File: config.mk
export PLATFORM = asap7
export DESIGN_NAME = pid_mac_sequencer_flat
export DESIGN_NICKNAME = d
export VERILOG_FILES = /design/src/rtl/pid_pkg.sv /design/src/rtl/pid_mac_sequencer_if.sv /design/src/rtl/pid_sat.sv /design/src/rtl/pid_mac_sequencer.sv /design/src/flat_wrapper.sv
export SDC_FILE = /design/constraint.sdc
export NUM_CORES = 1
export LEC_CHECK = 0
export ABC_CLOCK_PERIOD_IN_PS = 830
export BUFFER_PORTS_ARGS = -buffer_cell BUFx2_ASAP7_75t_R
export CAP_MARGIN = 40
export CORE_UTILIZATION = 30
export CORNER = BC
export DETAILED_ROUTE_END_ITERATION = 10
export GPL_TIMING_DRIVEN = 0
export SYNTH_ARGS = -nofsm -noshare
export SYNTH_HDL_FRONTEND = slang
export SYNTH_HIERARCHICAL = 1
export SYNTH_MINIMUM_KEEP_SIZE = 0
export SYNTH_SLANG_ARGS = --single-unit
File: constraint.sdc
# times in ps, capacitances in fF
create_clock -name f_pwm -period 830 [get_ports f_pwm]
set_clock_uncertainty 20 [all_clocks]
set_input_delay 166 -clock f_pwm [delete_from_list [all_inputs] [get_ports f_pwm]]
set_output_delay 166 -clock f_pwm [all_outputs]
set_load 0.5 [all_outputs]
File: src/rtl/pid_pkg.sv
// Shared types and constants for the time-multiplexed PID MAC sequencer.
package pid_pkg;

  localparam int ERR_W  = 10;
  localparam int GAIN_W = 10;
  localparam int OUT_W  = 19;
  localparam int ACC_W  = 23;
  localparam int DIFF_W = ERR_W + 1;
  localparam int PE_W   = GAIN_W + ERR_W;
  localparam int PROD_W = GAIN_W + DIFF_W;

  localparam logic signed [OUT_W-1:0] INT_MAX_DEF   = 19'sh3FFFE;
  localparam int                      INT_SHIFT_DEF = 3;

  typedef enum logic [2:0] {
    IDLE,
    MUL_P,
    MUL_I,
    MUL_D,
    SUM
  } state_e;

  typedef enum logic [1:0] {
    SEL_KP   = 2'd0,
    SEL_KI   = 2'd1,
    SEL_KD   = 2'd2,
    SEL_NONE = 2'd3
  } cfg_sel_e;

endpackage

File: src/rtl/pid_mac_sequencer_if.sv
// Sample, integrator-control and gain-config signals between the error stage, controller and DPWM.
interface pid_mac_sequencer_if;
  import pid_pkg::*;

  logic                     start;
  logic signed [ERR_W-1:0]  N_er;
  logic                     int_hold;
  logic                     int_clr;
  logic                     cfg_valid;
  logic                     cfg_ready;
  logic [1:0]               cfg_sel;
  logic signed [GAIN_W-1:0] cfg_data;
  logic signed [OUT_W-1:0]  N_con;
  logic                     done;
  logic                     busy;
  logic                     sat;
  logic                     overrun;
  logic                     clr_ovr;

  modport master (
    output start, N_er, int_hold, int_clr, cfg_valid, cfg_sel, cfg_data, clr_ovr,
    input  cfg_ready, N_con, done, busy, sat, overrun
  );

  modport slave (
    input  start, N_er, int_hold, int_clr, cfg_valid, cfg_sel, cfg_data, clr_ovr,
    output cfg_ready, N_con, done, busy, sat, overrun
  );
endinterface

File: src/rtl/pid_sat.sv
// Signed saturator: clips i_val into [MIN_VAL, MAX_VAL] and flags when clipping happened.
module pid_sat #(
  parameter int IN_W    = 23,
  parameter int OUT_W   = 19,
  parameter int MAX_VAL = (2 ** (OUT_W - 1)) - 1,
  parameter int MIN_VAL = -(2 ** (OUT_W - 1))
) (
  input  logic signed [IN_W-1:0]  i_val,
  output logic signed [OUT_W-1:0] o_val,
  output logic                    o_clip
);
  localparam logic signed [IN_W-1:0] L_MAX = IN_W'(MAX_VAL);
  localparam logic signed [IN_W-1:0] L_MIN = IN_W'(MIN_VAL);

  // NOTE: every always_comb output gets a default first so no path leaves it unassigned (no latch).
  always_comb begin
    o_val  = i_val[OUT_W-1:0];
    o_clip = 1'b0;
    if (i_val > L_MAX) begin
      o_val  = L_MAX[OUT_W-1:0];
      o_clip = 1'b1;
    end else if (i_val < L_MIN) begin
      o_val  = L_MIN[OUT_W-1:0];
      o_clip = 1'b1;
    end
  end
endmodule

File: src/rtl/pid_mac_sequencer.sv
// PID engine: one shared signed 10x11 multiplier stepped through P, I and D per start pulse,
// with gain registers, clamped integrator and saturated 19-bit output.
module pid_mac_sequencer
  import pid_pkg::*;
#(
  parameter logic signed [OUT_W-1:0] INT_MAX   = INT_MAX_DEF,
  parameter int                      INT_SHIFT = INT_SHIFT_DEF
) (
  input logic                f_pwm,
  input logic                rst,
  pid_mac_sequencer_if.slave bus
);

  state_e r_state, w_state_next;

  logic signed [GAIN_W-1:0] r_kp, r_ki, r_kd;
  logic signed [GAIN_W-1:0] r_kp_s, r_ki_s, r_kd_s;
  logic signed [ERR_W-1:0]  r_e, r_e_prev;
  logic signed [PE_W-1:0]   r_p, r_kie;
  logic signed [PROD_W-1:0] r_d;
  logic signed [OUT_W-1:0]  r_acc, r_n_con;
  logic                     r_sat, r_done, r_overrun;

  logic signed [GAIN_W-1:0] w_mul_a;
  logic signed [DIFF_W-1:0] w_mul_b, w_e_ext, w_eprev_ext, w_diff;
  logic signed [PROD_W-1:0] w_prod, w_acc_ext, w_kie_ext, w_kie_sh, w_acc_sum;
  logic signed [ACC_W-1:0]  w_sum;
  logic signed [OUT_W-1:0]  w_acc_clamped, w_sum_sat;
  logic                     w_acc_clip, w_sum_clip, w_idle, w_start_acc, w_cfg_wr;

  assign w_idle      = (r_state == IDLE);
  assign w_start_acc = w_idle && bus.start;
  assign w_cfg_wr    = w_idle && bus.cfg_valid;

  always_comb begin
    w_state_next = r_state;
    w_mul_a      = '0;
    w_mul_b      = '0;
    case (r_state)
      IDLE:  if (bus.start) w_state_next = MUL_P;
      MUL_P: begin w_state_next = MUL_I; w_mul_a = r_kp_s; w_mul_b = w_e_ext; end
      MUL_I: begin w_state_next = MUL_D; w_mul_a = r_ki_s; w_mul_b = w_e_ext; end
      MUL_D: begin w_state_next = SUM;   w_mul_a = r_kd_s; w_mul_b = w_diff;  end
      SUM:   w_state_next = IDLE;
      default: w_state_next = IDLE;
    endcase
  end

  // Single shared multiplier; operands sign-extend to the full product width.
  assign w_e_ext     = {r_e[ERR_W-1], r_e};
  assign w_eprev_ext = {r_e_prev[ERR_W-1], r_e_prev};
  assign w_diff      = w_e_ext - w_eprev_ext;
  assign w_prod      = PROD_W'(w_mul_a) * PROD_W'(w_mul_b);

  assign w_acc_ext = {{(PROD_W-OUT_W){r_acc[OUT_W-1]}}, r_acc};
  assign w_kie_ext = {r_kie[PE_W-1], r_kie};
  assign w_kie_sh  = w_kie_ext >>> INT_SHIFT;
  assign w_acc_sum = w_acc_ext + w_kie_sh;

  assign w_sum = {{(ACC_W-PE_W){r_p[PE_W-1]}}, r_p}
               + {{(ACC_W-OUT_W){r_acc[OUT_W-1]}}, r_acc}
               + {{(ACC_W-PROD_W){r_d[PROD_W-1]}}, r_d};

  pid_sat #(.IN_W(PROD_W), .OUT_W(OUT_W), .MAX_VAL(int'(INT_MAX)), .MIN_VAL(-int'(INT_MAX)))
    u_acc_sat (.i_val(w_acc_sum), .o_val(w_acc_clamped), .o_clip(w_acc_clip));

  pid_sat #(.IN_W(ACC_W), .OUT_W(OUT_W))
    u_out_sat (.i_val(w_sum), .o_val(w_sum_sat), .o_clip(w_sum_clip));

  // NOTE: sequential state uses non-blocking assignments so every register samples pre-edge values.
  always_ff @(posedge f_pwm or posedge rst) begin
    if (rst) r_state <= IDLE;
    else     r_state <= w_state_next;
  end

  always_ff @(posedge f_pwm or posedge rst) begin
    if (rst) begin
      r_kp <= '0; r_ki <= '0; r_kd <= '0;
      r_kp_s <= '0; r_ki_s <= '0; r_kd_s <= '0;
      r_e <= '0; r_e_prev <= '0; r_acc <= '0;
      r_p <= '0; r_kie <= '0; r_d <= '0;
      r_n_con <= '0; r_sat <= 1'b0; r_done <= 1'b0; r_overrun <= 1'b0;
    end else begin
      // Snapshot reads the old gains, so a same-edge config write affects only later samples.
      if (w_start_acc) begin
        r_e    <= bus.N_er;
        r_kp_s <= r_kp;
        r_ki_s <= r_ki;
        r_kd_s <= r_kd;
      end
      if (w_cfg_wr) begin
        case (cfg_sel_e'(bus.cfg_sel))
          SEL_KP:  r_kp <= bus.cfg_data;
          SEL_KI:  r_ki <= bus.cfg_data;
          SEL_KD:  r_kd <= bus.cfg_data;
          default: ;
        endcase
      end
      case (r_state)
        MUL_P: r_p   <= w_prod[PE_W-1:0];
        MUL_I: r_kie <= w_prod[PE_W-1:0];
        MUL_D: r_d   <= w_prod;
        SUM: begin
          r_n_con <= w_sum_sat;
          r_sat   <= w_sum_clip;
        end
        default: ;
      endcase
      if (bus.int_clr) begin
        r_acc    <= '0;
        r_e_prev <= '0;
      end else if (r_state == MUL_D) begin
        if (!bus.int_hold) r_acc <= w_acc_clamped;
        r_e_prev <= r_e;
      end
      r_done <= (r_state == SUM);
      if (bus.start && !w_idle) r_overrun <= 1'b1;
      else if (bus.clr_ovr)     r_overrun <= 1'b0;
    end
  end

  assign bus.cfg_ready = w_idle;
  assign bus.busy      = !w_idle;
  assign bus.N_con     = r_n_con;
  assign bus.done      = r_done;
  assign bus.sat       = r_sat;
  assign bus.overrun   = r_overrun;

endmodule

File: src/flat_wrapper.sv
// flat-port wrapper written by rule: the top's interface ports become plain ports
module pid_mac_sequencer_flat import pid_pkg::*;
#(
  parameter logic signed [OUT_W-1:0] INT_MAX   = INT_MAX_DEF,
  parameter int                      INT_SHIFT = INT_SHIFT_DEF
)
  (f_pwm, rst, bus_start, bus_N_er, bus_int_hold, bus_int_clr, bus_cfg_valid, bus_cfg_sel, bus_cfg_data, bus_clr_ovr, bus_cfg_ready, bus_N_con, bus_done, bus_busy, bus_sat, bus_overrun);
  pid_mac_sequencer_if bus_i ();
  input logic f_pwm;
  input logic rst;
  input wire logic [$bits(bus_i.start)-1:0] bus_start;
  input wire logic [$bits(bus_i.N_er)-1:0] bus_N_er;
  input wire logic [$bits(bus_i.int_hold)-1:0] bus_int_hold;
  input wire logic [$bits(bus_i.int_clr)-1:0] bus_int_clr;
  input wire logic [$bits(bus_i.cfg_valid)-1:0] bus_cfg_valid;
  input wire logic [$bits(bus_i.cfg_sel)-1:0] bus_cfg_sel;
  input wire logic [$bits(bus_i.cfg_data)-1:0] bus_cfg_data;
  input wire logic [$bits(bus_i.clr_ovr)-1:0] bus_clr_ovr;
  output wire logic [$bits(bus_i.cfg_ready)-1:0] bus_cfg_ready;
  output wire logic [$bits(bus_i.N_con)-1:0] bus_N_con;
  output wire logic [$bits(bus_i.done)-1:0] bus_done;
  output wire logic [$bits(bus_i.busy)-1:0] bus_busy;
  output wire logic [$bits(bus_i.sat)-1:0] bus_sat;
  output wire logic [$bits(bus_i.overrun)-1:0] bus_overrun;
  assign bus_i.start = bus_start;
  assign bus_i.N_er = bus_N_er;
  assign bus_i.int_hold = bus_int_hold;
  assign bus_i.int_clr = bus_int_clr;
  assign bus_i.cfg_valid = bus_cfg_valid;
  assign bus_i.cfg_sel = bus_cfg_sel;
  assign bus_i.cfg_data = bus_cfg_data;
  assign bus_i.clr_ovr = bus_clr_ovr;
  assign bus_cfg_ready = bus_i.cfg_ready;
  assign bus_N_con = bus_i.N_con;
  assign bus_done = bus_i.done;
  assign bus_busy = bus_i.busy;
  assign bus_sat = bus_i.sat;
  assign bus_overrun = bus_i.overrun;
  pid_mac_sequencer #(.INT_MAX(INT_MAX), .INT_SHIFT(INT_SHIFT)) u_core (.f_pwm(f_pwm), .rst(rst), .bus(bus_i));
endmodule
File: asap7_excerpts/config.mk
# Some lines of asap7/config.mk
# A value set with ?= is a default, which the design's own settings replace.
export DONT_USE_CELLS          = *x1p*_ASAP7* *xp*_ASAP7*
export DONT_USE_CELLS          += SDF* ICG*
export IO_PLACER_H             ?= M4
export IO_PLACER_V             ?= M5
export PLACE_DENSITY ?= 0.60
export MIN_ROUTING_LAYER       ?= M2
export MIN_CLK_ROUTING_LAYER   ?= M4
export MAX_ROUTING_LAYER       ?= M7
File: asap7_excerpts/tech.lef
# Some lines of asap7/lef/asap7_tech_1x_201209.lef
LAYER M1
  TYPE ROUTING ;
  DIRECTION VERTICAL ;
  PITCH 0.036 ;
  WIDTH 0.018 ;
END M1
LAYER M2
  TYPE ROUTING ;
  DIRECTION HORIZONTAL ;
  WIDTH 0.018 ;
  PITCH 0.045 0.036 ;
END M2
LAYER M3
  TYPE ROUTING ;
  DIRECTION VERTICAL ;
  PITCH 0.036 ;
  WIDTH 0.018 ;
END M3
LAYER M4
  TYPE ROUTING ;
  DIRECTION HORIZONTAL ;
  PITCH 0.048 ;
  WIDTH 0.024 ;
END M4
LAYER M5
  TYPE ROUTING ;
  DIRECTION VERTICAL ;
  PITCH 0.048 ;
  WIDTH 0.024 ;
END M5
LAYER M6
  TYPE ROUTING ;
  DIRECTION HORIZONTAL ;
  PITCH 0.064 ;
  WIDTH 0.032 ;
END M6
LAYER M7
  TYPE ROUTING ;
  DIRECTION VERTICAL ;
  PITCH 0.064 ;
  WIDTH 0.032 ;
  TYPE ROUTING ;
  DIRECTION VERTICAL ;
END M7
# Some lines of asap7/lef/asap7sc7p5t_28_R_1x_220121a.lef
SITE asap7sc7p5t
  CLASS CORE ;
  SIZE 0.054 BY 0.270 ;
END asap7sc7p5t
File: asap7_excerpts/setRC.tcl
# Some lines of asap7/setRC.tcl
# Resistance in kohm and capacitance in fF, per um of wire. Final timing uses extracted values instead.
set_layer_rc -layer M2 -resistance 4.62311E-02 -capacitance 1.84542E-01
set_layer_rc -layer M3 -resistance 3.63251E-02 -capacitance 1.53955E-01
set_layer_rc -layer M4 -resistance 2.03083E-02 -capacitance 1.89434E-01
set_layer_rc -layer M5 -resistance 1.93005E-02 -capacitance 1.71593E-01
set_layer_rc -layer M6 -resistance 1.18619E-02 -capacitance 1.76146E-01
set_layer_rc -layer M7 -resistance 1.25311E-02 -capacitance 1.47030E-01
set_wire_rc -signal -resistance 3.23151E-02 -capacitance 1.73323E-01
set_wire_rc -clock -resistance 5.13971E-02 -capacitance 1.44549E-01
File: asap7_excerpts/cells.lib
/* An excerpt, not the whole library; the values are those that the flow read. Cells: for some kinds
   of gate, the type with the most instances after synthesis (run 1). Some cells of the worst setup
   path after layout (run 1) are included. Some of that path's arcs have their delay table, in full.
   Of an arc's conditions, only those that set its delay on the path are kept. All files have the
   units and conditions of the first. Other cells, attributes and tables are omitted. */
/* asap7/lib/NLDM/asap7sc7p5t_AO_RVT_FF_nldm_211120.lib.gz */
library (asap7sc7p5t_AO_RVT_FF_nldm_211120) {
  delay_model : table_lookup;
  capacitive_load_unit (1,ff);
  leakage_power_unit : "1pW";
  time_unit : "1ps";
  voltage_unit : "1V";
  input_threshold_pct_fall : 50;
  input_threshold_pct_rise : 50;
  nom_temperature : 0;
  nom_voltage : 0.77;
  output_threshold_pct_fall : 50;
  output_threshold_pct_rise : 50;
  slew_lower_threshold_pct_fall : 10;
  slew_lower_threshold_pct_rise : 10;
  slew_upper_threshold_pct_fall : 90;
  slew_upper_threshold_pct_rise : 90;
  operating_conditions (PVT_0P77V_0C) {
    process : 1;
    temperature : 0;
    voltage : 0.77;
  }
  lu_table_template (delay_template_7x7_x1) {
    variable_1 : input_net_transition;
    variable_2 : total_output_net_capacitance;
  }
  cell (AO221x1_ASAP7_75t_R) {
    area : 0.1458;
    pin (Y) {
      direction : output;
      function : "(A1 * A2) + (B1 * B2) + (C)";
      timing () {
        related_pin : "C";
        timing_sense : positive_unate;
        timing_type : combinational;
        when : "(A1 * !A2 * B1 * !B2)";
        cell_fall (delay_template_7x7_x1) {
          index_1 ("5, 10, 20, 40, 80, 160, 320");
          index_2 ("0.72, 1.44, 2.88, 5.76, 11.52, 23.04, 46.08");
          values ( \
            "20.9785, 23.5442, 27.8095, 35.2134, 48.896, 75.6456, 128.899", \
            "22.1031, 24.6781, 28.9409, 36.3468, 50.0355, 76.7738, 130.036", \
            "24.3661, 26.9338, 31.2034, 38.6154, 52.3054, 79.046, 132.306", \
            "28.2095, 30.8302, 35.1951, 42.6487, 56.3436, 83.0767, 136.345", \
            "34.0068, 36.7538, 41.2167, 48.8218, 62.7163, 89.6263, 142.861", \
            "42.6049, 45.5528, 50.1804, 57.9306, 71.8951, 98.8605, 152.445", \
            "55.3827, 58.6774, 63.7571, 71.9128, 86.1203, 113.055, 166.373" \
          );
        }
      }
    }
    pin (A1) {
      direction : input;
      capacitance : 0.524398;
      rise_capacitance : 0.51688;
      fall_capacitance : 0.524398;
    }
    pin (A2) {
      direction : input;
      capacitance : 0.490212;
      rise_capacitance : 0.487368;
      fall_capacitance : 0.490212;
    }
    pin (B1) {
      direction : input;
      capacitance : 0.570435;
      rise_capacitance : 0.570421;
      fall_capacitance : 0.570435;
    }
    pin (B2) {
      direction : input;
      capacitance : 0.537586;
      rise_capacitance : 0.537586;
      fall_capacitance : 0.532511;
    }
    pin (C) {
      direction : input;
      capacitance : 0.534412;
      rise_capacitance : 0.526688;
      fall_capacitance : 0.534412;
    }
  }
}
/* asap7/lib/NLDM/asap7sc7p5t_INVBUF_RVT_FF_nldm_220122.lib.gz */
library (asap7sc7p5t_INVBUF_RVT_FF_nldm_211120) {
  lu_table_template (delay_template_7x7_x1) {
    variable_1 : input_net_transition;
    variable_2 : total_output_net_capacitance;
  }
  cell (INVx1_ASAP7_75t_R) {
    area : 0.04374;
    leakage_power () {
      value : 32.6162;
    }
    pin (Y) {
      direction : output;
      function : "!A";
    }
    pin (A) {
      direction : input;
      capacitance : 0.683716;
      rise_capacitance : 0.683678;
      fall_capacitance : 0.683716;
    }
  }
  cell (INVx2_ASAP7_75t_R) {
    area : 0.05832;
    pin (Y) {
      direction : output;
      function : "!A";
      timing () {
        related_pin : "A";
        timing_sense : negative_unate;
        timing_type : combinational;
        cell_rise (delay_template_7x7_x1) {
          index_1 ("5, 10, 20, 40, 80, 160, 320");
          index_2 ("1.44, 2.88, 5.76, 11.52, 23.04, 46.08, 92.16");
          values ( \
            "4.89116, 6.83512, 10.7036, 18.2808, 33.4802, 63.7118, 124.294", \
            "6.27745, 8.52927, 12.3304, 19.9639, 35.1223, 65.3697, 125.889", \
            "8.25895, 11.2629, 15.8389, 23.4689, 38.5453, 68.7406, 129.233", \
            "10.978, 14.9511, 21.1601, 30.3434, 45.7047, 75.9444, 136.188", \
            "14.7425, 20.1642, 28.4331, 40.8575, 59.4439, 89.9515, 150.031", \
            "20.3441, 27.3995, 38.5863, 55.3843, 80.322, 117.479, 178.268", \
            "28.7247, 38.2065, 52.6754, 75.2637, 109.333, 159.068, 234.122" \
          );
        }
      }
    }
    pin (A) {
      direction : input;
      capacitance : 1.32045;
      rise_capacitance : 1.31949;
      fall_capacitance : 1.32045;
    }
  }
}
/* asap7/lib/NLDM/asap7sc7p5t_OA_RVT_FF_nldm_211120.lib.gz */
library (asap7sc7p5t_OA_RVT_FF_nldm_211120) {
  cell (OA21x2_ASAP7_75t_R) {
    area : 0.10206;
    leakage_power () {
      value : 118.393;
    }
    pin (Y) {
      direction : output;
      function : "(A1 * B) + (A2 * B)";
    }
    pin (A1) {
      direction : input;
      capacitance : 0.618357;
      rise_capacitance : 0.61012;
      fall_capacitance : 0.618357;
    }
    pin (A2) {
      direction : input;
      capacitance : 0.64849;
      rise_capacitance : 0.64849;
      fall_capacitance : 0.648421;
    }
    pin (B) {
      direction : input;
      capacitance : 0.636321;
      rise_capacitance : 0.636321;
      fall_capacitance : 0.629252;
    }
  }
}
/* asap7/lib/NLDM/asap7sc7p5t_SIMPLE_RVT_FF_nldm_211120.lib.gz */
library (asap7sc7p5t_SIMPLE_RVT_FF_nldm_250407) {
  cell (AND2x2_ASAP7_75t_R) {
    area : 0.08748;
    cell_leakage_power : 91.3895;
    leakage_power () {
      value : 91.3895;
    }
    pin (Y) {
      direction : output;
      function : "(A * B)";
    }
    pin (A) {
      direction : input;
      capacitance : 0.565527;
      rise_capacitance : 0.565527;
      fall_capacitance : 0.554236;
    }
    pin (B) {
      direction : input;
      capacitance : 0.577011;
      rise_capacitance : 0.576139;
      fall_capacitance : 0.577011;
    }
  }
}
/* asap7/lib/NLDM/asap7sc7p5t_SEQ_RVT_FF_nldm_220123.lib */
library (asap7sc7p5t_SEQ_RVT_FF_nldm_220123) {
  cell (DFFASRHQNx1_ASAP7_75t_R) {
    area : 0.37908;
    leakage_power () {
      value : 190.671;
    }
    pin (QN) {
      direction : output;
      function : "IQN";
    }
    pin (CLK) {
      direction : input;
      capacitance : 0.503152;
      rise_capacitance : 0.503152;
      fall_capacitance : 0.502958;
    }
    pin (D) {
      direction : input;
      capacitance : 0.623429;
      rise_capacitance : 0.623429;
      fall_capacitance : 0.620511;
    }
    pin (RESETN) {
      direction : input;
      capacitance : 0.802909;
      rise_capacitance : 0.802909;
      fall_capacitance : 0.800303;
    }
    pin (SETN) {
      direction : input;
      capacitance : 1.16446;
      rise_capacitance : 1.16211;
      fall_capacitance : 1.16446;
    }
    ff (IQN,IQNN) {
      clear : "!SETN";
      clocked_on : "CLK";
      next_state : "!D";
      preset : "!RESETN";
    }
  }
}
* Cells and area after synthesis (run 1), for the excerpt's cell types
** Instances and area
- INVx1 :: count 283, area 12.378 µm²
- DFFASRHQNx1 :: count 181, area 68.613 µm²
- OA21x2 :: count 177, area 18.065 µm²
- AND2x2 :: count 131, area 11.460 µm²
- AO221x1 :: count 10, area 1.458 µm²
- INVx2 :: count 5, area 0.292 µm²
- types not in the excerpt (51) :: count 957, area 118.448 µm²
- all cells :: count 1744, area 230.714 µm²

* Slew, load and delay along the final worst setup path (run 1)
With extracted wires. A load is pins plus wire; the timer also models wire resistance, so a delay can differ from the table's value at that load.
** Start of the path
- Path type :: register to register
- Clock arrival at the launching flip-flop :: 63.3 ps
** Arc by arc
- DFFASRHQNx1 :: pins CLK->QN, edges rise->fall, wire delay to the input 0.0 ps, slew at the input 10.4 ps, output load 2.31 fF, arc delay 45.7 ps, arrival at the output 109.1 ps
- INVx2 :: pins A->Y, edges fall->rise, wire delay to the input 0.4 ps, slew at the input 24.5 ps, output load 2.69 fF, arc delay 11.6 ps, arrival at the output 121.0 ps
- AND2x4 :: pins B->Y, edges rise->rise, wire delay to the input 0.2 ps, slew at the input 14.1 ps, output load 1.92 fF, arc delay 15.7 ps, arrival at the output 136.9 ps
- FAx1 :: pins CI->CON, edges rise->fall, wire delay to the input 0.2 ps, slew at the input 7.3 ps, output load 2.42 fF, arc delay 18.7 ps, arrival at the output 155.8 ps
- AND2x2 :: pins B->Y, edges fall->fall, wire delay to the input 0.2 ps, slew at the input 35.4 ps, output load 0.60 fF, arc delay 21.1 ps, arrival at the output 177.1 ps
- AO221x1 :: pins C->Y, edges fall->fall, wire delay to the input 0.0 ps, slew at the input 6.1 ps, output load 2.28 fF, arc delay 26.2 ps, arrival at the output 203.3 ps
- AND2x2 :: pins A->Y, edges fall->fall, wire delay to the input 0.3 ps, slew at the input 17.2 ps, output load 1.29 fF, arc delay 18.6 ps, arrival at the output 222.2 ps
- MAJx2 :: pins C->Y, edges fall->fall, wire delay to the input 0.1 ps, slew at the input 7.3 ps, output load 1.36 fF, arc delay 19.9 ps, arrival at the output 242.3 ps
- MAJx2 :: pins C->Y, edges fall->fall, wire delay to the input 0.2 ps, slew at the input 8.7 ps, output load 2.03 fF, arc delay 21.5 ps, arrival at the output 263.9 ps
- MAJx2 :: pins C->Y, edges fall->fall, wire delay to the input 0.1 ps, slew at the input 10.8 ps, output load 1.78 fF, arc delay 21.5 ps, arrival at the output 285.5 ps
- MAJx2 :: pins C->Y, edges fall->fall, wire delay to the input 0.3 ps, slew at the input 10.4 ps, output load 1.18 fF, arc delay 20.4 ps, arrival at the output 306.3 ps
- XNOR2x2 :: pins A->Y, edges fall->fall, wire delay to the input 0.1 ps, slew at the input 8.7 ps, output load 1.86 fF, arc delay 20.7 ps, arrival at the output 327.1 ps
- [18 not listed]
- OA21x2 :: pins A1->Y, edges fall->fall, wire delay to the input 0.4 ps, slew at the input 9.4 ps, output load 1.09 fF, arc delay 17.3 ps, arrival at the output 640.3 ps
- OA221x2 :: pins B2->Y, edges fall->fall, wire delay to the input 0.1 ps, slew at the input 8.3 ps, output load 2.20 fF, arc delay 25.1 ps, arrival at the output 665.5 ps
- OA31x2 :: pins A3->Y, edges fall->fall, wire delay to the input 0.3 ps, slew at the input 12.2 ps, output load 1.55 fF, arc delay 18.6 ps, arrival at the output 684.3 ps
- AND3x1 :: pins C->Y, edges fall->fall, wire delay to the input 0.1 ps, slew at the input 9.9 ps, output load 0.66 fF, arc delay 12.9 ps, arrival at the output 697.4 ps
- OR4x1 :: pins B->Y, edges fall->fall, wire delay to the input 0.0 ps, slew at the input 7.0 ps, output load 0.50 fF, arc delay 23.2 ps, arrival at the output 720.7 ps
- OA211x2 :: pins B->Y, edges fall->fall, wire delay to the input 0.0 ps, slew at the input 9.5 ps, output load 2.28 fF, arc delay 28.5 ps, arrival at the output 749.2 ps
- MAJx2 :: pins C->Y, edges fall->fall, wire delay to the input 0.3 ps, slew at the input 13.5 ps, output load 1.13 fF, arc delay 21.1 ps, arrival at the output 770.6 ps
- MAJx2 :: pins C->Y, edges fall->fall, wire delay to the input 0.1 ps, slew at the input 9.5 ps, output load 1.93 fF, arc delay 21.5 ps, arrival at the output 792.2 ps
- MAJx2 :: pins C->Y, edges fall->fall, wire delay to the input 0.2 ps, slew at the input 10.7 ps, output load 1.19 fF, arc delay 20.6 ps, arrival at the output 813.0 ps
- MAJx2 :: pins C->Y, edges fall->fall, wire delay to the input 0.1 ps, slew at the input 9.5 ps, output load 1.13 fF, arc delay 20.1 ps, arrival at the output 833.2 ps
- XOR2x2 :: pins B->Y, edges fall->fall, wire delay to the input 0.1 ps, slew at the input 9.0 ps, output load 5.07 fF, arc delay 24.8 ps, arrival at the output 858.1 ps
- AOI21x1 :: pins A2->Y, edges fall->rise, wire delay to the input 1.2 ps, slew at the input 19.2 ps, output load 0.68 fF, arc delay 10.3 ps, arrival at the output 869.6 ps
** At the end point
- Arrival :: 869.6 ps
- Required time :: 852.0 ps
- Path slack :: -17.6 ps

==> results of run 1 <==
## final timing paths
kind | from | end | slack, ps | depth (start not counted)
max | u_core/r_e_prev[0]$_DFFE_PP0P_ | u_core/r_kie[18]$_DFFE_PP0P_ | -18 | 37
min | u_core/r_ki_s[0]$_DFFE_PP0P_ | u_core/r_ki_s[0]$_DFFE_PP0P_ | 20 | 1
max reg2reg | u_core/r_e_prev[0]$_DFFE_PP0P_ | u_core/r_kie[18]$_DFFE_PP0P_ | -18 | 37
min reg2reg | u_core/r_ki_s[0]$_DFFE_PP0P_ | u_core/r_ki_s[0]$_DFFE_PP0P_ | 20 | 1
max in group asynchronous | rst | u_core/r_p[16]$_DFFE_PP0P_ | 609 | 3
min in group asynchronous | rst | u_core/r_state[2]$_DFFE_PP0P_ | 98 | 2
## per-stage QoR
stage          hold WS (ps)  setup slack, ps  std cells
2_1_floorplan          17.3            -17.8       1923
3_3_place_gp           19.0            -67.1       2231
3_5_place_dp           19.2            -67.9       2234
4_1_cts                19.3            -29.6       2281
5_1_grt                21.4            -45.0       2290
6_report               19.5            -17.6       2290
## cells in the final DEF (no fill, tap or decap), types with 34 or more instances in the layout
master	count
OA21x2	177
INVx1	281
OR2x2	48
XOR2x2	62
FAx1	118
DFFASRHQNx1	181
AND3x1	77
TIEHIx1	181
OA211x2	34
MAJx2	58
NOR2x1	34
AND2x2	129
BUFx2	133
NAND2x1	123
AO21x1	41
XNOR2x2	79
## worst max-delay path, delay by kind of cell, from the launching register on
family	cells	cell delay [ps]
buffers and inverters	7	97
adder cells (fa/ha/maj)	14	347
XOR/XNOR	2	46
flip-flops	1	46
AO/OA/AOI/OAI	8	159
AND/OR/NAND/NOR	6	105
## routing by layer
| layer | part of all wire | GRT usage |
|---|---|---|
| M7 | 0 | 0 |
| M6 | 0 | 0 |
| M5 | 0.014 | 0.0114 |
| M4 | 0.065 | 0.0126 |
| M3 | 0.54 | 0.148 |
| M2 | 0.38 | 0.152 |
## registers in the layout, indices dropped and copies added, names as in the netlist, 17 cells and up
name	flops
u_core/bus.N_con	19
u_core/r_p	20
u_core/r_d	20
u_core/r_acc	19
u_core/r_kie	17
## final cells by class
type	count	area, sq um	share of cell area
Multi-Input combinational cell	1177	141	0.543
Clock buffer	26	6.69	0.0257
Clock inverter	5	0.437	0.00168
Inverter	290	12.9	0.0494
Buffer	94	7.99	0.0307
Timing Repair Buffer	80	7.06	0.0271
Sequential cell	181	68.6	0.263
Tie cell	181	7.92	0.0304
Tap cell	256	7.46	0.0287
## timing repair
action / CTS / global route
setup endpoints to repair: 12 / 9
gates resized for setup: 6 / 1
pin swaps: 24 / 31
setup buffers: 16 / 9
==> results.txt, run 1 <==
status - complete, but fails checks
failing checks - setup timing
period utilization - 1.02
wl on M2 - 1.83 mm
Final #Nets - 2169
M4 Wirelength - 313 microns
slowest CP cell - DFFASRHQNx1
# DRC - 0
M3 Wirelength - 2.61 mm
Post-Syn Area - 231 sq um
Cells after Synth - 1743
global route total overflow - 0
gpl congestion - 0.572
die span in y - 29.7 microns
Req. time, crit path - 852 ps
Fmax - 1.18 GHz
later-pin clock latency in the skew report - 69 ps
WL per Instance - 2.11 microns
critical path peak fanout - 4
Setup-failing EPs final - 3
Starting Density - 0.303
crit end category - register
Via density - 6.82
GRT Overall Usage - 0.0673
design area - 260 sq um
critical path's largest stage delay - 46 ps
Fin Setup TNS - -51.8 ps
Post-DP HPWL - 3.92 mm
I/O pin count - 53
Avg Synthesized Cell Area - 0.132 sq um
initial DRC count - 333
Tmin final - 848 ps
Core Footprint - 761 sq um
drt pass-1 iters - 4
Final Max Tran Viols - 0
Root Driver - BUFx8
DIE AREA - 883 sq um
Most common cell on crit path - MAJx2
CTS tree - built
DP Area - 251 sq um
routed wire length - 4.82 mm
clk sinks - 181
port bufs - 52
worst min-delay path category - reg2reg
Critical Path AT - 870 ps
Row Count - 102
vias in the first global route - 14695
setup ws final - -17.6 ps
via count - 15613
cts bufs inserted - 17
slew at the pin with the worst max-slew slack - 117 ps
Antenna Cells - 0
Synth warnings - 35
area grow syn2layout - 12.9%
Clk pin slew, worst setup/hold paths - 11 ps
Routed Antenna Nets - 0
Fill cells - 3513
MaxCap Viol Count - 0
global-route wire length before repair - 7.69 mm
Final Hold Vio Count - 0
RSZ-0062 raised after global routing - yes
Slew HR - 0.634
Post-CTS Hold Buffers - 0
largest net degree at the start of global routing - 50
crit path kind - reg2reg
CP startpoint kind - register
Die Width - 29.7 microns
share of layout cells above drive strength 1 - 0.414
final core utilization - 0.342
CTS max path bufs - 2
depth of the CTS H-tree - 4
Power of run 1 is not shown: default switching activity piles up to over one toggle a cycle in this logic, so the estimate is an artifact.
==> run 2, diff against run 1 <==
ABC_AREA = 1   (was not set)
CORE_MARGIN = 3   (was not set)
==> run 2 against run 1 <==
  * The flow now finishes without violations
  * Die area increased by 25%
  * Largest cell class unchanged
  * Fmax increased by 6.8%
  * Register-to-register slack improved by 54 ps
  * First-iteration DRC count increased by 31%
  * Critical endpoint is now u_core/r_p[18]$_DFFE_PP0P_
  * Non-clock buffer count decreased by 57
  * Sequential share of layout area increased by 0.96 points
  * Highest routed layer unchanged
==> results.txt, run 2 <==
Root Driver - BUFx8
Starting Density - 0.306
critical path's largest stage delay - 47 ps
I/O pin count - 53
period utilization - 0.956
gpl congestion - 0.576
share of layout cells above drive strength 1 - 0.222
Tmin final - 794 ps
setup ws final - 36.4 ps
worst hold start - u_core/r_ki_s[0]$_DFFE_PP0P_
final core utilization - 0.346
CTS max path bufs - 2
critical path's top delay family - compound AO/OA/AOI/OAI gates
M4 Wirelength - 348 microns
depth of the CTS H-tree - 4
Antenna Cells - 0
RSZ-0062 raised after global routing - no
slowest CP cell - FAx1
largest registers - u_core/r_d x20, u_core/r_p x20
Slew HR - 0.649
global route total overflow - 0
CP startpoint kind - register
Setup-failing EPs final - 0
crit end category - register
clk sinks - 181
Post-Syn Area - 222 sq um
post-CTS setup buffers - 0
Core Footprint - 726 sq um
Fill cells - 3423
GRT Overall Usage - 0.0490
status - finished clean
Final Hold Vio Count - 0
global-route wire length before repair - 7.09 mm
crit path kind - reg2reg
Die Width - 33.2 microns
Min Hold Slack - 27.6 ps
drt pass-1 iters - 4
Req. time, crit path - 854 ps
initial DRC count - 436
Clk pin slew, worst setup/hold paths - 12 ps
area grow syn2layout - 13.1%
routed wire length - 4.39 mm
largest net degree at the start of global routing - 46
crit path buf inv count - 8
Row Count - 99
Fmax - 1.26 GHz
commonest non-fill, non-tap cell in the layout - INVx1
Fin Setup TNS - 0 ps
Final #Nets - 2160
most frequent cells in the layout - INVx1, NOR2x1, DFFASRHQNx1, TIEHIx1, AO21x1
R2R Path Start - u_core/r_e[0]$_DFFE_PP0P_
Via density - 6.28
Post-CTS Hold Buffers - 0
Cells after Synth - 1755
via count - 14284
Final Max Tran Viols - 0
Avg Synthesized Cell Area - 0.127 sq um
worst min-delay path category - reg2reg
cts bufs inserted - 17
M3 Wirelength - 2.24 mm
vias in the first global route - 13676
DIE AREA - 1100 sq um
slew at the pin with the worst max-slew slack - 112 ps
pre-CTS worst setup slack - 39.5 ps
die span in y - 33.2 microns
wl on M2 - 1.75 mm
# DRC - 0
Post-DP HPWL - 3.69 mm
Synth warnings - 35
port bufs - 52
later-pin clock latency in the skew report - 73 ps
MaxCap Viol Count - 0
Routed Antenna Nets - 0
WL per Instance - 1.93 microns
CTS tree - built
Critical Path AT - 818 ps
crit path from - u_core/r_e[0]$_DFFE_PP0P_
CTS-repair resized insts - 0
critical path peak fanout - 10
run 2: layout make-up:
cell class	instances	area, sq um	area share
inverter	403	17.9	0.0711
clock buffer	20	5.85	0.0233
tie	181	7.92	0.0315
tap	248	7.23	0.0288
sequential	181	68.6	0.273
clock inverter	12	2.84	0.0113
multi-input combinational	1112	130	0.519
timing repair buffer	59	5.34	0.0212
buffer	58	5.16	0.0205
run 2: layer usage:
| metal | GRT usage | share of wire |
|---|---|---|
| M4 | 0.0160 | 0.079 |
| M5 | 0.00752 | 0.012 |
| M3 | 0.102 | 0.51 |
| M7 | 0 | 0 |
| M2 | 0.111 | 0.40 |
| M6 | 0 | 0 |
run 2: path summary, 6_finish.rpt:
path	end	slack, ps	cells past startpoint
setup / recovery	u_core/r_p[18]$_DFFE_PP0P_	36	37
hold / removal	u_core/r_ki_s[0]$_DFFE_PP0P_	28	2
setup reg to reg	u_core/r_p[18]$_DFFE_PP0P_	36	37
hold reg to reg	u_core/r_ki_s[0]$_DFFE_PP0P_	28	2
max in group asynchronous	u_core/r_e_prev[0]$_DFFE_PP0P_	585	4
min in group asynchronous	u_core/r_kie[17]$_DFFE_PP0P_	100	2
run 2: through the flow:
step                      std cells  instance area (sq um)
after floorplan                1935                    230
after detailed placement       2239                    242
final                          2274                    251
after global routing           2274                    251
after global placement         2235                    241
after CTS                      2271                    251
run 2: worst reg2reg max path, delay by kind of cell, from the launching register on:
family	cells	stage delay [ps]
simple gates	9	124
fa+ha+maj	6	197
buf+inv	8	120
compound gates	12	203
xor+xnor	2	55
flops	1	47
Power of run 2 is left out for the same reason.
==> run 3, diff against run 2 <==
ABC_AREA = not set   (was 1)
==> run 3 against run 2 <==
  * Register-to-register slack worse by 28 ps
  * Fmax is 3.4% lower
  * Hold slack got worse by 7.6 ps
  * First-iteration DRC count grew 0.23%
  * Via count is 11% higher
  * Sequential share of layout area decreased by 0.98 points
  * Critical path type unchanged
==> results.txt, run 3 (same netlist as run 1, synthesis figures left out) <==
wl on M2 - 1.85 mm
Via density - 6.91
drt pass-1 iters - 5
port bufs - 52
period utilization - 0.990
GRT M2 Usage - 0.116
Post-CTS Hold Buffers - 0
gr busiest metal - M2
design area - 261 sq um
Fmax - 1.22 GHz
CP startpoint kind - register
Slew HR - 0.608
Setup-failing EPs final - 0
area of the multi-input gates - 141 sq um
worst min-delay path category - reg2reg
Most common cell on crit path - MAJx2
M3 Use GR - 0.115
via count - 15799
# DRC - 0
Final Max Tran Viols - 0
final core utilization - 0.346
CTS tree - built
worst hold start - u_core/r_kp_s[0]$_DFFE_PP0P_
pre-CTS worst setup slack - -70.3 ps
cts bufs inserted - 17
initial DRC count - 437
MaxCap Viol Count - 0
depth of the CTS H-tree - 4
clk sinks - 181
crit path kind - reg2reg
Req. time, crit path - 858 ps
R2R Path Start - u_core/r_e_prev[0]$_DFFE_PP0P_
Fill cells - 3511
Clk pin slew, worst setup/hold paths - 10 ps
WL per Instance - 2.20 microns
Antenna Cells - 0
global route total overflow - 0
Critical R2R Capture - u_core/r_kie[18]$_DFFE_PP0P_
later-pin clock latency in the skew report - 69 ps
Post-DP HPWL - 4.07 mm
gpl congestion - 0.562
Routed Antenna Nets - 0
worst hold path cell count - 1
Final Hold Vio Count - 0
status - finished clean
Hold Path End - u_core/r_kp_s[0]$_DFFE_PP0P_
Starting Density - 0.306
FF-to-FF path depth - 36
largest registers - u_core/r_d x20, u_core/r_p x20
RSZ-0062 raised after global routing - yes
Root Driver - BUFx8
largest net degree at the start of global routing - 56
I/O pin count - 53
area grow syn2layout - 13.0%
R2R setup slack - 8 ps
Row Count - 101
DP Area - 251 sq um
Die Width - 33.7 microns
Critical Path AT - 850 ps
M4 usage - 0.0151
CTS max path bufs - 2
global-route wire length before repair - 7.87 mm
M3 Wirelength - 2.67 mm
slowest CP cell - DFFASRHQNx1
slew at the pin with the worst max-slew slack - 125 ps
FF/Latch Area - 68.6 sq um
die span in y - 33.7 microns
critical path's largest stage delay - 45 ps
setup ws final - 8.09 ps
crit end category - register
DIE AREA - 1140 sq um
M4 Wirelength - 410 microns
Final #Nets - 2169
critical path peak fanout - 5
routed wire length - 5.04 mm
Tmin final - 822 ps
GRT Overall Usage - 0.0533
Core Footprint - 754 sq um
vias in the first global route - 14728
share of layout cells above drive strength 1 - 0.414
commonest non-fill, non-tap cell in the layout - INVx1
most frequent cells in the layout - INVx1, DFFASRHQNx1, TIEHIx1
==> run 3: cell types whose count changed in the layout (fill, tap and decap cells not counted), moves of 58 or more <==
cell / before / now
XNOR2x2: 21 / 79
AO21x1: 145 / 41
OA21x2: 44 / 177
INVx1: 392 / 281
NOR2x1: 254 / 34
AND2x2: 63 / 129
==> run 3: critical path, delay by kind of cell (launching register included) <==
family / cells / cell delay, ps
AOI/OAI and AO/OA: 8 / 158
buffers and inverters: 6 / 83
and+or+nand+nor: 6 / 105
DFF: 1 / 45
adders and majority gates: 14 / 346
xor gates and xnor gates: 2 / 45
==> run 3: cell type report <==
type | instances | share of cell area
sequential | 181 | 0.263
tap | 253 | 0.0283
buffer | 93 | 0.0301
inverter | 290 | 0.0494
tie | 181 | 0.0304
timing repair buffer | 81 | 0.0272
multi-input combinational | 1177 | 0.542
clock buffer | 29 | 0.0280
clock inverter | 3 | 0.00112
==> run 3: routing by layer <==
| layer | part of all wire | vias up |
|---|---|---|
| M7 | 0 | - |
| M6 | 0 | 0 |
| M5 | 0.021 | 0 |
| M4 | 0.081 | 83 |
| M3 | 0.53 | 736 |
| M2 | 0.37 | 9234 |
| M1 | - | 5746 |
==> run 3: what timing repair did <==
action,in CTS,in global routing
pin swaps,16,13
endpoints found under the setup margin,10,9
gates resized for setup,3,1
setup buffers,21,5
==> run 3: worst max path at each step <==
stage	slack, ps	depth (start not counted)	from	to
6_report	8	36	u_core/r_e_prev[0]$_DFFE_PP0P_	u_core/r_kie[18]$_DFFE_PP0P_
5_1_grt	-24	36	u_core/r_e_prev[0]$_DFFE_PP0P_	u_core/r_kie[18]$_DFFE_PP0P_
4_1_cts	-7	36	u_core/r_e_prev[0]$_DFFE_PP0P_	u_core/r_p[18]$_DFFE_PP0P_
3_5_place_dp	-70	36	u_core/r_e_prev[0]$_DFFE_PP0P_	u_core/r_p[18]$_DFFE_PP0P_
3_3_place_gp	-68	36	u_core/r_e_prev[0]$_DFFE_PP0P_	u_core/r_p[18]$_DFFE_PP0P_
2_1_floorplan	-18	36	u_core/r_e_prev[0]$_DFFE_PP0P_	u_core/r_kie[18]$_DFFE_PP0P_
==> run 3: through the flow <==
step	setup TNS (ps)	hold slack, ps	std cells
2_1_floorplan	-53.3	17.3	1923
3_3_place_gp	-297	19.3	2228
3_5_place_dp	-322	19.4	2231
4_1_cts	-21.9	19.6	2283
5_1_grt	-74.9	20.8	2288
6_report	0	20.0	2288
Power of run 3 is left out for the same reason.
